==> config.mk <==
export PLATFORM = asap7
export DESIGN_NAME = msg_send_arbiter
export DESIGN_NICKNAME = d
export VERILOG_FILES = /design/src/rtl/msg_send_arb_pkg.sv /design/src/rtl/msg_arb_rr_pick.sv /design/src/rtl/msg_send_arbiter.sv
export SDC_FILE = /design/constraint.sdc
export NUM_CORES = 1
export LEC_CHECK = 0
export ABC_CLOCK_PERIOD_IN_PS = 396
export BUFFER_PORTS_ARGS = -buffer_cell BUFx2_ASAP7_75t_R
export CORE_MARGIN = 1
export CORE_UTILIZATION = 38
export CORNER = TC
export CTS_BUF_LIST = BUFx2_ASAP7_75t_R
export CTS_CLUSTER_DIAMETER = 50
export DETAILED_ROUTE_END_ITERATION = 6
export PLACE_DENSITY = 0.87
export SYNTH_ARGS = -nofsm -noshare
export SYNTH_HDL_FRONTEND = slang
export SYNTH_SLANG_ARGS = --single-unit
==> constraint.sdc <==
# times in ps, capacitances in fF
create_clock -name CLK -period 396 [get_ports CLK]
set_clock_uncertainty 15 [all_clocks]
set_input_delay 79.2 -clock CLK [delete_from_list [all_inputs] [get_ports CLK]]
set_output_delay 79.2 -clock CLK [all_outputs]
set_load 5 [all_outputs]
==> src/rtl/msg_send_arb_pkg.sv <==
// Shared types and helpers for the message-send arbiter.
// Covers the state encoding, the stats counter widths and the wrapped index increment.
package msg_send_arb_pkg;

    typedef enum logic {
        ARB_IDLE   = 1'b0,
        ARB_LOCKED = 1'b1
    } arb_state_e;

    localparam int STAT_MSG_W  = 16;
    localparam int STAT_BEAT_W = 32;

    // Increment that wraps at n, so non-power-of-two requester counts stay in range.
    function automatic int next_idx(input int idx, input int n);
        return (idx + 1 >= n) ? 0 : idx + 1;
    endfunction

endpackage

==> src/rtl/msg_arb_rr_pick.sv <==
// Combinational round-robin picker.
// Returns the first set request at or after ptr_i, wrapping around.
module msg_arb_rr_pick
    import msg_send_arb_pkg::*;
#(
    parameter int N     = 4,
    parameter int IDX_W = $clog2(N)
) (
    input  logic [N-1:0]     req_i,
    input  logic [IDX_W-1:0] ptr_i,
    output logic             found_o,
    output logic [IDX_W-1:0] idx_o
);

    always_comb begin
        int   j;
        logic hit;
        hit   = 1'b0;
        idx_o = '0;
        j     = int'(ptr_i);
        for (int k = 0; k < N; k++) begin
            if (!hit && req_i[j]) begin
                hit   = 1'b1;
                idx_o = IDX_W'(j);
            end
            j = next_idx(j, N);
        end
        found_o = hit;
    end

endmodule

==> src/rtl/msg_send_arbiter.sv <==
// Round-robin arbiter sharing one message-send sink among NUM_REQ requesters, message-atomic.
// Optional per-requester message and total beat counters under MSG_SEND_ARB_STATS_EN.
module msg_send_arbiter
    import msg_send_arb_pkg::*;
#(
    parameter int NUM_REQ = 4,
    parameter int WIDTH   = 32,
    parameter int IDX_W   = $clog2(NUM_REQ)
) (
    input  logic                     CLK,
    input  logic                     nRST,
    input  logic [NUM_REQ-1:0]       req_pend,
    input  logic [NUM_REQ-1:0]       req_enq__ENA,
    input  logic [NUM_REQ*WIDTH-1:0] req_enq_v,
    input  logic [NUM_REQ-1:0]       req_enq_last,
    output logic [NUM_REQ-1:0]       req_enq__RDY,
    output logic                     out_enq__ENA,
    output logic [WIDTH-1:0]         out_enq_v,
    output logic                     out_enq_last,
    input  logic                     out_enq__RDY,
    output logic                     busy,
    output logic [IDX_W-1:0]         owner
`ifdef MSG_SEND_ARB_STATS_EN
    ,
    output logic [NUM_REQ*STAT_MSG_W-1:0] msg_count,
    output logic [STAT_BEAT_W-1:0]        beat_count
`endif
);

    // Handshake: a beat moves when ENA and RDY are both high in the same cycle.
    // RDY never depends on ENA, and an ENA seen while RDY is low is ignored.

    arb_state_e         state_q, state_d;
    logic [IDX_W-1:0]   owner_q, owner_d;
    logic [IDX_W-1:0]   rr_ptr_q, rr_ptr_d;
    logic               cand_found;
    logic [IDX_W-1:0]   cand_idx;
    logic               grant_vld;
    logic [IDX_W-1:0]   grant_idx;
    logic [NUM_REQ-1:0] acc;

    msg_arb_rr_pick #(
        .N     (NUM_REQ),
        .IDX_W (IDX_W)
    ) u_pick (
        .req_i   (req_pend),
        .ptr_i   (rr_ptr_q),
        .found_o (cand_found),
        .idx_o   (cand_idx)
    );

    // nRST is active-high: nothing is granted while it is asserted.
    always_comb begin
        grant_vld    = 1'b0;
        grant_idx    = owner_q;
        req_enq__RDY = '0;
        out_enq_v    = '0;
        out_enq_last = 1'b0;
        if (!nRST) begin
            if (state_q == ARB_LOCKED) begin
                grant_vld = 1'b1;
            end else if (cand_found) begin
                grant_vld = 1'b1;
                grant_idx = cand_idx;
            end
        end
        if (grant_vld) begin
            req_enq__RDY[grant_idx] = out_enq__RDY;
            out_enq_v               = req_enq_v[int'(grant_idx)*WIDTH +: WIDTH];
            out_enq_last            = req_enq_last[grant_idx];
        end
        acc          = req_enq__ENA & req_enq__RDY;
        out_enq__ENA = |acc;
    end

    always_comb begin
        state_d  = state_q;
        owner_d  = owner_q;
        rr_ptr_d = rr_ptr_q;
        if (out_enq__ENA) begin
            case (state_q)
                ARB_IDLE: begin
                    owner_d = grant_idx;
                    if (out_enq_last)
                        rr_ptr_d = IDX_W'(next_idx(int'(grant_idx), NUM_REQ));
                    else
                        state_d = ARB_LOCKED;
                end
                ARB_LOCKED: begin
                    if (out_enq_last) begin
                        state_d  = ARB_IDLE;
                        rr_ptr_d = IDX_W'(next_idx(int'(owner_q), NUM_REQ));
                    end
                end
                default: state_d = ARB_IDLE;
            endcase
        end
    end

    always_ff @(posedge CLK) begin
        if (nRST) begin
            state_q  <= ARB_IDLE;
            owner_q  <= '0;
            rr_ptr_q <= '0;
        end else begin
            state_q  <= state_d;
            owner_q  <= owner_d;
            rr_ptr_q <= rr_ptr_d;
        end
    end

    assign busy  = (state_q == ARB_LOCKED);
    assign owner = owner_q;

`ifdef MSG_SEND_ARB_STATS_EN
    logic [NUM_REQ*STAT_MSG_W-1:0] msg_cnt_q;
    logic [STAT_BEAT_W-1:0]        beat_cnt_q;

    // Both counters wrap freely.
    always_ff @(posedge CLK) begin
        if (nRST) begin
            msg_cnt_q  <= '0;
            beat_cnt_q <= '0;
        end else if (out_enq__ENA) begin
            beat_cnt_q <= beat_cnt_q + STAT_BEAT_W'(1);
            if (out_enq_last)
                msg_cnt_q[int'(grant_idx)*STAT_MSG_W +: STAT_MSG_W] <=
                    msg_cnt_q[int'(grant_idx)*STAT_MSG_W +: STAT_MSG_W] + STAT_MSG_W'(1);
        end
    end

    assign msg_count  = msg_cnt_q;
    assign beat_count = beat_cnt_q;
`else
    // Default build carries no statistics state.
`endif

endmodule

After elaboration in Yosys (flattened, before gate mapping). Index checks and enable logic that the tools add are counted.

Add/sub/neg operators: 5. Order comparisons: 11. Equality and inequality tests: 2. Shift-type cells: 1. Multiplexer cells: 41. Bitwise operators: 3. Reduce and logical (&&, ||, !) cells: 10.

Operators by type and width (number): $mux W32 (4); $shiftx A128 B8 Y32 (1); $ge A32 B4 Y1 const B (3); $lt A32 B4 Y1 const B (3); $add A32 B2 Y32 const B (2); $mux W2 (11); $mux W1 (18); $bmux W1 S2 (5); $add A2 B1 Y3 const B (3); $and A4 B4 Y4 (2); $ge A3 B3 Y1 const B (2); $lt A2 B3 Y1 const B (2); $logic_and A1 B1 Y1 (4); $mux W4 (1); $ne A2 B2 Y1 const B (2); $pmux W2 S2 (1); $reduce_or A4 Y1 (1); $logic_not A1 Y1 (3); $reduce_and A3 Y1 (1); $demux W1 S2 (1); $ge A2 B1 Y1 const B (1); $reduce_and A2 Y1 (1); $not A1 Y1 (1).

Flip-flop bits (word level): 5. Input port bits: 143. Output and inout port bits: 41. Word-level logic and storage cells: 76.

Depth between registers and ports, before layout. Gate-level depths: netlist of run 1.

Depth in word-level cells: 26. Depth in mapped cells: 10. Depth with buffers taken out: 8.

By module. Synthesis of run 1 repeated with hierarchy kept, for this count alone.

Cells, all modules: 280. Area total of the unflattened synthesis: 28.446 µm².

Modules (own cells, without submodules): msg_send_arbiter (instances 1, cells each 265, area each 27.060 µm², sequential area each 1.458 µm²); msg_arb_rr_pick (instances 1, cells each 15, area each 1.385 µm², sequential area each 0.000 µm²).

Worst setup path before layout of run 1. OpenSTA, ideal clock, no wires.

Path type: in2out. Start point: input port req_pend[2]. End point: output port out_enq_v[14]. Arrival: 344.3 ps. Data required time: 301.8 ps. Path slack: -42.5 ps. Stages: 10. Path buffers: 3. Cells stage by stage: OR4x1 NAND3x1 BUFx6f NAND2x2 OA21x2 BUFx3 BUFx3 AND2x2 AO21x1 OA211x2.

Cells in the longest elaborated chain, start to end: 17. Elaborated cells between the ends (all ways): 33. Those cells by class: shift: 1; mux: 26; reduce/logical: 6.

RTL lines: from (decl) (line msg_send_arbiter.sv:12) `input logic [NUM_REQ-1:0] req_pend,`; $bmux W1 S2 (line msg_arb_rr_pick.sv:22) `if (!hit && req_i[j]) begin`; $mux W1 (implied by the code) (line msg_arb_rr_pick.sv:22); $mux W1 (line msg_arb_rr_pick.sv:22); $logic_not A1 Y1 (line msg_arb_rr_pick.sv:22); $logic_and A1 B1 Y1 (line msg_arb_rr_pick.sv:22); $mux W1 (line msg_arb_rr_pick.sv:22); $logic_not A1 Y1 (line msg_arb_rr_pick.sv:22); $logic_and A1 B1 Y1 (line msg_arb_rr_pick.sv:22); $mux W1 (line msg_arb_rr_pick.sv:22); $logic_not A1 Y1 (line msg_arb_rr_pick.sv:22); $logic_and A1 B1 Y1 (line msg_arb_rr_pick.sv:22); $mux W2 or $mux W1 (tied branches) (line msg_arb_rr_pick.sv:22); $mux W2 (line msg_send_arbiter.sv:62) `end else if (cand_found) begin`; $mux W2 (line msg_send_arbiter.sv:60) `if (state_q == ARB_LOCKED) begin`; $mux W2 (line msg_send_arbiter.sv:59) `if (!nRST) begin`; $shiftx A128 B8 Y32 (line msg_send_arbiter.sv:69) `out_enq_v = req_enq_v[int'(grant_idx)*WIDTH +: WIDTH];`; $mux W32 (*) (line msg_send_arbiter.sv:67) `if (grant_vld) begin`; to (decl) (line msg_send_arbiter.sv:18) `output logic [WIDTH-1:0] out_enq_v,`.

Every way passes the cells marked *; elsewhere a longest branch is shown, timed or not. The select of a mux whose other input is x is not followed.

Worst setup path in the final report of run 1.
Start point: input port req_pend[2]. End point: output port out_enq_v[15].

Same word-level chain as after synthesis.

==> flow_metrics.env, run 1 <==
export IMPL_nets=642
export IMPL_p_int_mw=0.175
export IMPL_final_cell_mix="BUFx2, AND2x2, BUFx6f"
export IMPL_place_ws_ps=-75.5
export IMPL_p_sw_share_pct=40.5
export IMPL_period_needed_ps=464
export IMPL_grt_pass1_vias=3653
export IMPL_grt_pass1_wl_um=1650
export IMPL_hold_path_class="register to register"
export IMPL_tns_ps=-2272
export IMPL_gp_congestion=0.572
export IMPL_clockRootBuffer="BUFx2"
export IMPL_cts_sinks=5
export IMPL_drc_errors=0
export IMPL_coreArea_um2=72.3
export IMPL_fin_cells=560
export IMPL_final_util_pct=69.0
export IMPL_fin_crit_sh_pct=117
export IMPL_pin_count=184
export IMPL_ys_warn_count=1
export IMPL_tightest_slew_ps=70.1
export IMPL_die_area_um2=114
export IMPL_gr_usage_all_layers_pct=11.1
export IMPL_p_seq_share_pct=6.3
export IMPL_cp_start_kind="primary input"
export IMPL_wl_per_cell_um=1.95
export IMPL_required_ps=302
export IMPL_io_buffers=183
export IMPL_setup_viol=40
export IMPL_ff2ff_setup_slack_ps=14
export IMPL_r2r_end="busy"
export IMPL_ant_nets=0
export IMPL_cts_tree="done"
export IMPL_worstHoldStart="owner[0]"
export IMPL_grt_max_degree=34
export IMPL_seqCellArea_um2=1.47
export IMPL_dr_wl_m4_um=168
export IMPL_drv_slew=0
export IMPL_cts_htree_levels=1
export IMPL_critPathLaunch="req_pend[2]"
export IMPL_clk_insertion_delay_late_ps=36
export IMPL_yosys_register_bits=5
export IMPL_yosysSeqAreaShare_pct=5.07
export IMPL_die_w_um=10.7
export IMPL_avgSynthCellArea_um2=0.0961
export IMPL_num_vias=3669
export IMPL_worstSetupEndpoint="out_enq_v[15]"
export IMPL_holdWs_ps=77.5
export IMPL_p_total_mw=0.294
export IMPL_p_comb_share_pct=88.0
export IMPL_antenna_cells=0
export IMPL_cap_violations=0
export IMPL_place_inst=552
export IMPL_drt_pass1_iter_count=4
export IMPL_nFillCells=374
export IMPL_worst_r2r_path_depth=9
export IMPL_max_freq_mhz=2160
export IMPL_rsz0062_at_grt="yes"
export IMPL_ys_types=27
export IMPL_via_per_inst=6.55
export IMPL_p_leak_nw=52.8
export IMPL_synthCells=299
export IMPL_clkPwrFrac_pct=5.7
export IMPL_grt_ovfl_total=0
export IMPL_final_setup_worst_slack_ps=-67.8
export IMPL_hold_viol_final=0
export IMPL_synthesis_nets=442
export IMPL_rows=31
export IMPL_final_common_cell="BUFx2"
export IMPL_cts_buffers=3
export IMPL_path_max_fanout=31
export IMPL_netlist_area_um2=28.7
export IMPL_violations="setup timing"
export IMPL_wl_um=1090
export IMPL_netSwitchingPower_mw=0.119
export IMPL_drt_iter0_drc=91
export IMPL_cts_clk_slew_worst_paths_ps=13
export IMPL_multi_input_area_um2=25.2
export IMPL_place_hpwl_um=865
export IMPL_fin_area_um2=49.9
export IMPL_crit_arrival_ps=370
export IMPL_m2Wirelength_um=305
export IMPL_reg2reg_from="rr_ptr_q[0]"
export IMPL_initial_utilization_pct=39.7
export IMPL_placedInstanceArea_um2=45.4
export IMPL_drive_above_1_share_pct=77.5
export IMPL_area_delta_synth_final_pct=73.6
export IMPL_relSlewSlack_pct=78.1
export IMPL_ir_drop_mv=1.43
export IMPL_path_class="primary input to primary output"
export IMPL_outcome="finished with violations"
export IMPL_cts_buffer_depth=2
export IMPL_wl_m3_um=500
export IMPL_end_kind="primary output"
export IMPL_p_per_area_mw_per_mm2=5890
export IMPL_die_h_um=10.7
layout make-up:
cell class | count | share of cell area, %
tap | 62 | 3.62
clock buffer | 4 | 0.585
multi-input combinational | 255 | 50.5
inverter | 11 | 0.965
sequential | 5 | 2.95
timing repair buffer | 223 | 41.3
cell usage after synthesis:
cell | instances | area, um2
AO31x2 | 1 | 0.233
AND3x1 | 5 | 0.437
AO221x1 | 1 | 0.146
DFFHQNx1 | 5 | 1.46
AO22x2 | 1 | 0.146
NAND3x1 | 1 | 0.160
NOR2x1 | 6 | 0.525
OA211x2 | 38 | 4.43
AO21x1 | 38 | 3.32
XNOR2x2 | 1 | 0.160
NOR3x1 | 1 | 0.160
BUFx2 | 22 | 1.60
BUFx3 | 3 | 0.262
OA21x2 | 3 | 0.306
OR4x1 | 1 | 0.102
BUFx6f | 3 | 0.437
OAI21x1 | 2 | 0.233
AOI21x1 | 2 | 0.233
AO21x2 | 4 | 0.408
OA31x2 | 1 | 0.219
AO22x1 | 1 | 0.131
INVx1 | 11 | 0.481
AND4x1 | 5 | 0.510
AND2x2 | 104 | 9.10
OR3x1 | 34 | 2.97
NAND2x1 | 3 | 0.262
NAND2x2 | 2 | 0.292
worst min path at each step:
stage                    end  slack (ps)  depth (start not counted)
finish              owner[0]          77                          2
global route        owner[0]          79                          2
CTS                 owner[0]          74                          2
detailed placement  owner[0]          74                          2
global placement    owner[1]          71                          2
floorplan           owner[1]          63                          2
worst max-delay path, cell delays in order:
cell and delay (ps):
BUFx12f 13, OR4x1 43, NAND3x1 33, BUFx6f 29, OAI21x1 17, BUFx10 34, AND2x2 26, OR3x1 28
OA211x2 36, BUFx4f 23
cells by family after synthesis:
group	Yosys count	synth area share, %
XOR/XNOR	1	0.558
AND/OR/NAND/NOR	162	50.5
flip-flops	5	5.07
AO/OA/AOI/OAI	92	34.1
buffers and inverters	39	9.69
routing by layer:
| metal | vias up | GRT usage [%] | share of wire (%) |
|---|---|---|---|
| M7 | - | 0 | 0 |
| M6 | 0 | 0 | 0 |
| M5 | 0 | 6.45 | 11 |
| M4 | 123 | 4.15 | 15 |
| M3 | 326 | 22.8 | 46 |
| M2 | 1776 | 20.7 | 28 |
| M1 | 1444 | - | - |
flip-flops by register name, summed over array words and instances (netlist names):
register	count
busy	1
owner	2
rr_ptr_q	2
what timing repair did:
item,4_1_cts,5_1_grt
setup endpoints to repair,38,43
pin swaps,9,4
setup buffers,3,2
resized for setup,117,15
hold buffers,0,0
gates cloned,1,0
hold endpoints to repair,0,0
power groups by stage:
| stage | clock network, mW | registers [mW] | logic [mW] |
|---|---|---|---|
| final | 0.0168 | 0.0185 | 0.258 |
| after global routing | 0.0173 | 0.0185 | 0.267 |
| after CTS | 0.0167 | 0.0184 | 0.255 |
| after detailed placement | 0 | 0.0187 | 0.225 |
| after global placement | 0 | 0.0187 | 0.222 |
| after floorplan | 0 | 0.0184 | 0.164 |
No activity file was read; power rests on OpenSTA's default activity.
==> run 2: changes to the inputs <==
--- a/config.mk
+++ b/config.mk
@@ -5,15 +5,15 @@
 export SDC_FILE = /design/constraint.sdc
 export NUM_CORES = 1
 export LEC_CHECK = 0
-export ABC_CLOCK_PERIOD_IN_PS = 396
+export ABC_CLOCK_PERIOD_IN_PS = 550
 export BUFFER_PORTS_ARGS = -buffer_cell BUFx2_ASAP7_75t_R
 export CORE_MARGIN = 1
-export CORE_UTILIZATION = 38
+export CORE_UTILIZATION = 46
 export CORNER = TC
 export CTS_BUF_LIST = BUFx2_ASAP7_75t_R
 export CTS_CLUSTER_DIAMETER = 50
 export DETAILED_ROUTE_END_ITERATION = 6
-export PLACE_DENSITY = 0.87
+export PLACE_DENSITY = 0.95
 export SYNTH_ARGS = -nofsm -noshare
 export SYNTH_HDL_FRONTEND = slang
 export SYNTH_SLANG_ARGS = --single-unit
==> constraint.sdc (replaced) <==
# times in ps, capacitances in fF
create_clock -name CLK -period 550 [get_ports CLK]
set_clock_uncertainty 15 [all_clocks]
set_input_delay 110 -clock CLK [delete_from_list [all_inputs] [get_ports CLK]]
set_output_delay 110 -clock CLK [all_outputs]
set_load 5 [all_outputs]
==> flow_metrics.env, run 2 (synthesis results as in run 1) <==
export IMPL_rsz0062_at_grt="no"
export IMPL_cts_tree="done"
export IMPL_drc_errors=0
export IMPL_setup_viol=0
export IMPL_grt_pass1_vias=3402
export IMPL_path_max_fanout=40
export IMPL_grt_pass1_wl_um=1530
export IMPL_grt_max_degree=48
export IMPL_final_util_pct=73.4
export IMPL_seqCellArea_um2=1.46
export IMPL_end_kind="primary output"
export IMPL_cts_htree_levels=1
export IMPL_cap_violations=0
export IMPL_path_class="primary input to primary output"
export IMPL_wl_per_cell_um=1.88
export IMPL_fin_crit_sh_pct=98.8
export IMPL_drive_above_1_share_pct=75.9
export IMPL_final_common_cell="BUFx2"
export IMPL_initial_utilization_pct=48.5
export IMPL_die_w_um=9.90
export IMPL_grt_use_m4_pct=3.27
export IMPL_cts_hold_buf=0
export IMPL_p_per_area_mw_per_mm2=4150
export IMPL_via_per_inst=6.74
export IMPL_nets=617
export IMPL_cts_buffer_depth=2
export IMPL_grt_busiest_layer="M2"
export IMPL_rows=28
export IMPL_hold_viol_final=0
export IMPL_clk_insertion_delay_late_ps=37
export IMPL_die_h_um=9.90
export IMPL_cts_clk_slew_worst_paths_ps=13
export IMPL_post_cts_setup_buffers=0
export IMPL_outcome="finished, final reports clean"
export IMPL_multi_input_area_um2=24.6
export IMPL_io_buffers=183
export IMPL_required_ps=425
export IMPL_holdWs_ps=70.8
export IMPL_gr_usage_all_layers_pct=11.8
export IMPL_tightest_slew_ps=110
export IMPL_p_leak_nw=40.5
export IMPL_final_cell_mix="BUFx2, AND2x2, OA211x2, AO21x1, OR3x1"
export IMPL_pin_count=184
export IMPL_grtUsagem2_pct=24.4
export IMPL_nFillCells=349
export IMPL_ir_drop_mv=1.01
export IMPL_cts_sinks=5
export IMPL_period_needed_ps=543
export IMPL_postCtsResizedCells=0
export IMPL_clockRootBuffer="BUFx2"
export IMPL_cts_buffers=3
export IMPL_drt_pass1_iter_count=4
export IMPL_ant_nets=0
export IMPL_relSlewSlack_pct=65.7
export IMPL_crit_arrival_ps=418
export IMPL_area_delta_synth_final_pct=51.3
export IMPL_drt_iter0_drc=99
export IMPL_cp_start_kind="primary input"
export IMPL_num_vias=3563
export IMPL_antenna_cells=0
export IMPL_max_freq_mhz=1840
export IMPL_place_hpwl_um=824
export IMPL_grt_ovfl_total=0
export IMPL_gp_congestion=0.581
export IMPL_die_area_um2=98.1
export IMPL_tns_ps=0
export IMPL_hold_path_class="register to register"
export IMPL_wl_um=996
export IMPL_m3_usage_pct=22.9
export IMPL_drv_slew=0
export IMPL_coreArea_um2=59.2
-- run 2: cell types whose count changed in the layout (fill, tap and decap cells not counted), sizes merged --
| cell | change |
|---|---|
| BUF | -25 |
-- run 2: final timing paths --
kind	depth (start not counted)	slack, ps	to	from
worst max-delay path	11	7	out_enq_v[1]	req_pend[2]
worst min-delay path	2	71	owner[1]	owner[1]
worst max register to register	10	152	rr_ptr_q[1]	rr_ptr_q[1]
worst min register to register	2	71	owner[1]	owner[1]
-- run 2: area by class of cell --
class	instances	area share [%]
multi-input cells	255	56.7
repair buffers	198	34.4
well taps	56	3.76
flip-flops and latches	5	3.35
inverters	11	1.11
clock buffers	4	0.671
-- run 2: routing by layer --
metal | vias up | wire length [um]
M1 | 1393 | -
M2 | 1747 | 299
M3 | 310 | 436
M4 | 113 | 149
M5 | 0 | 110
M6 | 0 | 0
M7 | - | 0
-- run 2: where the power goes --
group	switching (mW)	total [mW]	internal [mW]	leakage, nW
Clock	0.00481	0.0121	0.00728	0.273
Sequential	0.00143	0.0136	0.0121	1.10
Combinational	0.0728	0.155	0.0818	39.1
Total	0.0790	0.180	0.101	40.5
-- run 2: metrics by stage --
step,cells,instance area (um2),power (mW),worst slack (ps)
3_3_place_gp,525,43.0,0.165,8.11
6_report,529,43.5,0.180,6.85
2_1_floorplan,299,28.7,0.130,49.9
4_1_cts,529,43.2,0.179,0.988
3_5_place_dp,525,43.0,0.167,1.95
5_1_grt,529,43.5,0.187,1.38
-- run 2: worst max-delay path: stages --
cell and delay, ps:
BUFx2 15, BUFx3 22, NAND2x1 9, AO21x1 22, AO221x2 44, OA21x2 32, BUFx10 29, AND2x2 30
OR3x1 28, OA211x2 35, BUFx2 29
==> run 3: changes to the inputs <==
--- a/config.mk
+++ b/config.mk
@@ -7,8 +7,10 @@
 export LEC_CHECK = 0
 export ABC_CLOCK_PERIOD_IN_PS = 550
 export BUFFER_PORTS_ARGS = -buffer_cell BUFx2_ASAP7_75t_R
+export CELL_PAD_IN_SITES_DETAIL_PLACEMENT = 0
+export CELL_PAD_IN_SITES_GLOBAL_PLACEMENT = 2
 export CORE_MARGIN = 1
-export CORE_UTILIZATION = 46
+export CORE_UTILIZATION = 23
 export CORNER = TC
 export CTS_BUF_LIST = BUFx2_ASAP7_75t_R
 export CTS_CLUSTER_DIAMETER = 50
==> flow_metrics.env, run 3 (synthesis results as in run 1) <==
export IMPL_required_ps=425
export IMPL_fin_cells=558
export IMPL_max_freq_mhz=1850
export IMPL_hold_path_class="register to register"
export IMPL_grt_pass1_vias=3250
export IMPL_pin_count=184
export IMPL_place_inst=554
export IMPL_drt_iter0_drc=56
export IMPL_antenna_cells=0
export IMPL_cts_sinks=5
export IMPL_place_ws_ps=12.1
export IMPL_grt_pass1_wl_um=1600
export IMPL_die_area_um2=174
export IMPL_wl_per_cell_um=1.89
export IMPL_wl_um=1050
export IMPL_rows=41
export IMPL_clk_insertion_delay_late_ps=36
export IMPL_outcome="finished, final reports clean"
export IMPL_coreArea_um2=123
export IMPL_min_path_cells=2
export IMPL_ir_drop_mv=1.23
export IMPL_via_per_inst=6.30
export IMPL_cts_tree="done"
export IMPL_ant_nets=0
export IMPL_die_h_um=13.2
export IMPL_postCtsResizedCells=0
export IMPL_path_class="primary input to primary output"
export IMPL_drc_errors=0
export IMPL_drt_pass1_iter_count=4
export IMPL_tns_ps=0
export IMPL_cts_buffers=3
export IMPL_fin_crit_sh_pct=98.1
export IMPL_final_common_cell="BUFx2"
export IMPL_drive_above_1_share_pct=75.6
export IMPL_grt_max_degree=37
export IMPL_grt_ovfl_total=0
export IMPL_p_per_area_mw_per_mm2=4070
export IMPL_placedInstanceArea_um2=44.1
export IMPL_rsz0062_at_grt="no"
export IMPL_worst_r2r_path_depth=10
export IMPL_die_w_um=13.2
export IMPL_final_cell_mix="BUFx2, AND2x2, OA211x2, AO21x1, OR3x1"
export IMPL_relSlewSlack_pct=60.1
export IMPL_drv_slew=0
export IMPL_cts_clk_slew_worst_paths_ps=12
export IMPL_period_needed_ps=540
export IMPL_area_delta_synth_final_pct=54.4
export IMPL_path_max_fanout=19
export IMPL_post_cts_setup_buffers=0
export IMPL_clockRootBuffer="BUFx2"
export IMPL_fin_area_um2=44.4
export IMPL_holdWs_ps=72.4
export IMPL_setup_viol=0
export IMPL_cts_hold_buf=0
export IMPL_place_hpwl_um=865
export IMPL_gr_usage_all_layers_pct=6.94
export IMPL_cap_violations=0
export IMPL_gp_congestion=0.534
export IMPL_p_leak_nw=40.8
export IMPL_crit_arrival_ps=415
export IMPL_tightest_slew_ps=128
export IMPL_cp_start_kind="primary input"
export IMPL_num_vias=3514
export IMPL_nets=620
export IMPL_cts_buffer_depth=2
export IMPL_final_setup_worst_slack_ps=10.5
export IMPL_initial_utilization_pct=23.3
export IMPL_cts_htree_levels=1
export IMPL_io_buffers=183
export IMPL_end_kind="primary output"
export IMPL_hold_viol_final=0
## run 3: cell type report
type,count,area (um2)
clock buffer,4,0.292
fill,638,78.8
inverter,11,0.481
multi-input combinational,255,24.5
sequential,5,1.46
tap,82,2.39
timing repair buffer,201,15.3
## run 3: final timing paths
| check | from | end | slack (ps) |
|---|---|---|---|
| worst max register to register | rr_ptr_q[1] | rr_ptr_q[0] | 164 |
| worst min register to register | owner[1] | owner[1] | 72 |
| worst min-delay path | owner[1] | owner[1] | 72 |
| worst max-delay path | req_pend[2] | out_enq_v[23] | 10 |
## run 3: per-layer routing
layer / part of all wire (%) / vias up / track usage, % / routed length [um]
M3: 41 / 303 / 12.0 / 429
M6: 0 / 0 / 0 / 0
M4: 12 / 109 / 2.37 / 125
M7: 0 / - / 0 / 0
M5: 9.5 / 0 / 3.73 / 100
M1: - / 1400 / - / -
M2: 38 / 1702 / 16.2 / 397
## run 3: worst max-delay path: stages
cell	delay [ps]
BUFx2	17
OR4x1	45
NAND3x1	32
BUFx6f	29
OAI21x1	18
BUFx3	37
AND2x2	28
OR3x1	28
OA211x2	35
BUFx2	29
## run 3: metrics by stage
stage / utilization, % / power, mW
floorplan: - / 0.130
detailed placement: 35.8 / 0.170
CTS: 36.0 / 0.182
finish: 36.0 / 0.181
global placement: 35.8 / 0.170
global route: 36.0 / 0.189
## run 3: power breakdown
group / total (mW) / internal [mW] / switching [mW]
registers: 0.0135 / 0.0121 / 0.00134
clock network: 0.0117 / 0.00727 / 0.00443
logic: 0.156 / 0.0826 / 0.0730
total: 0.181 / 0.102 / 0.0788
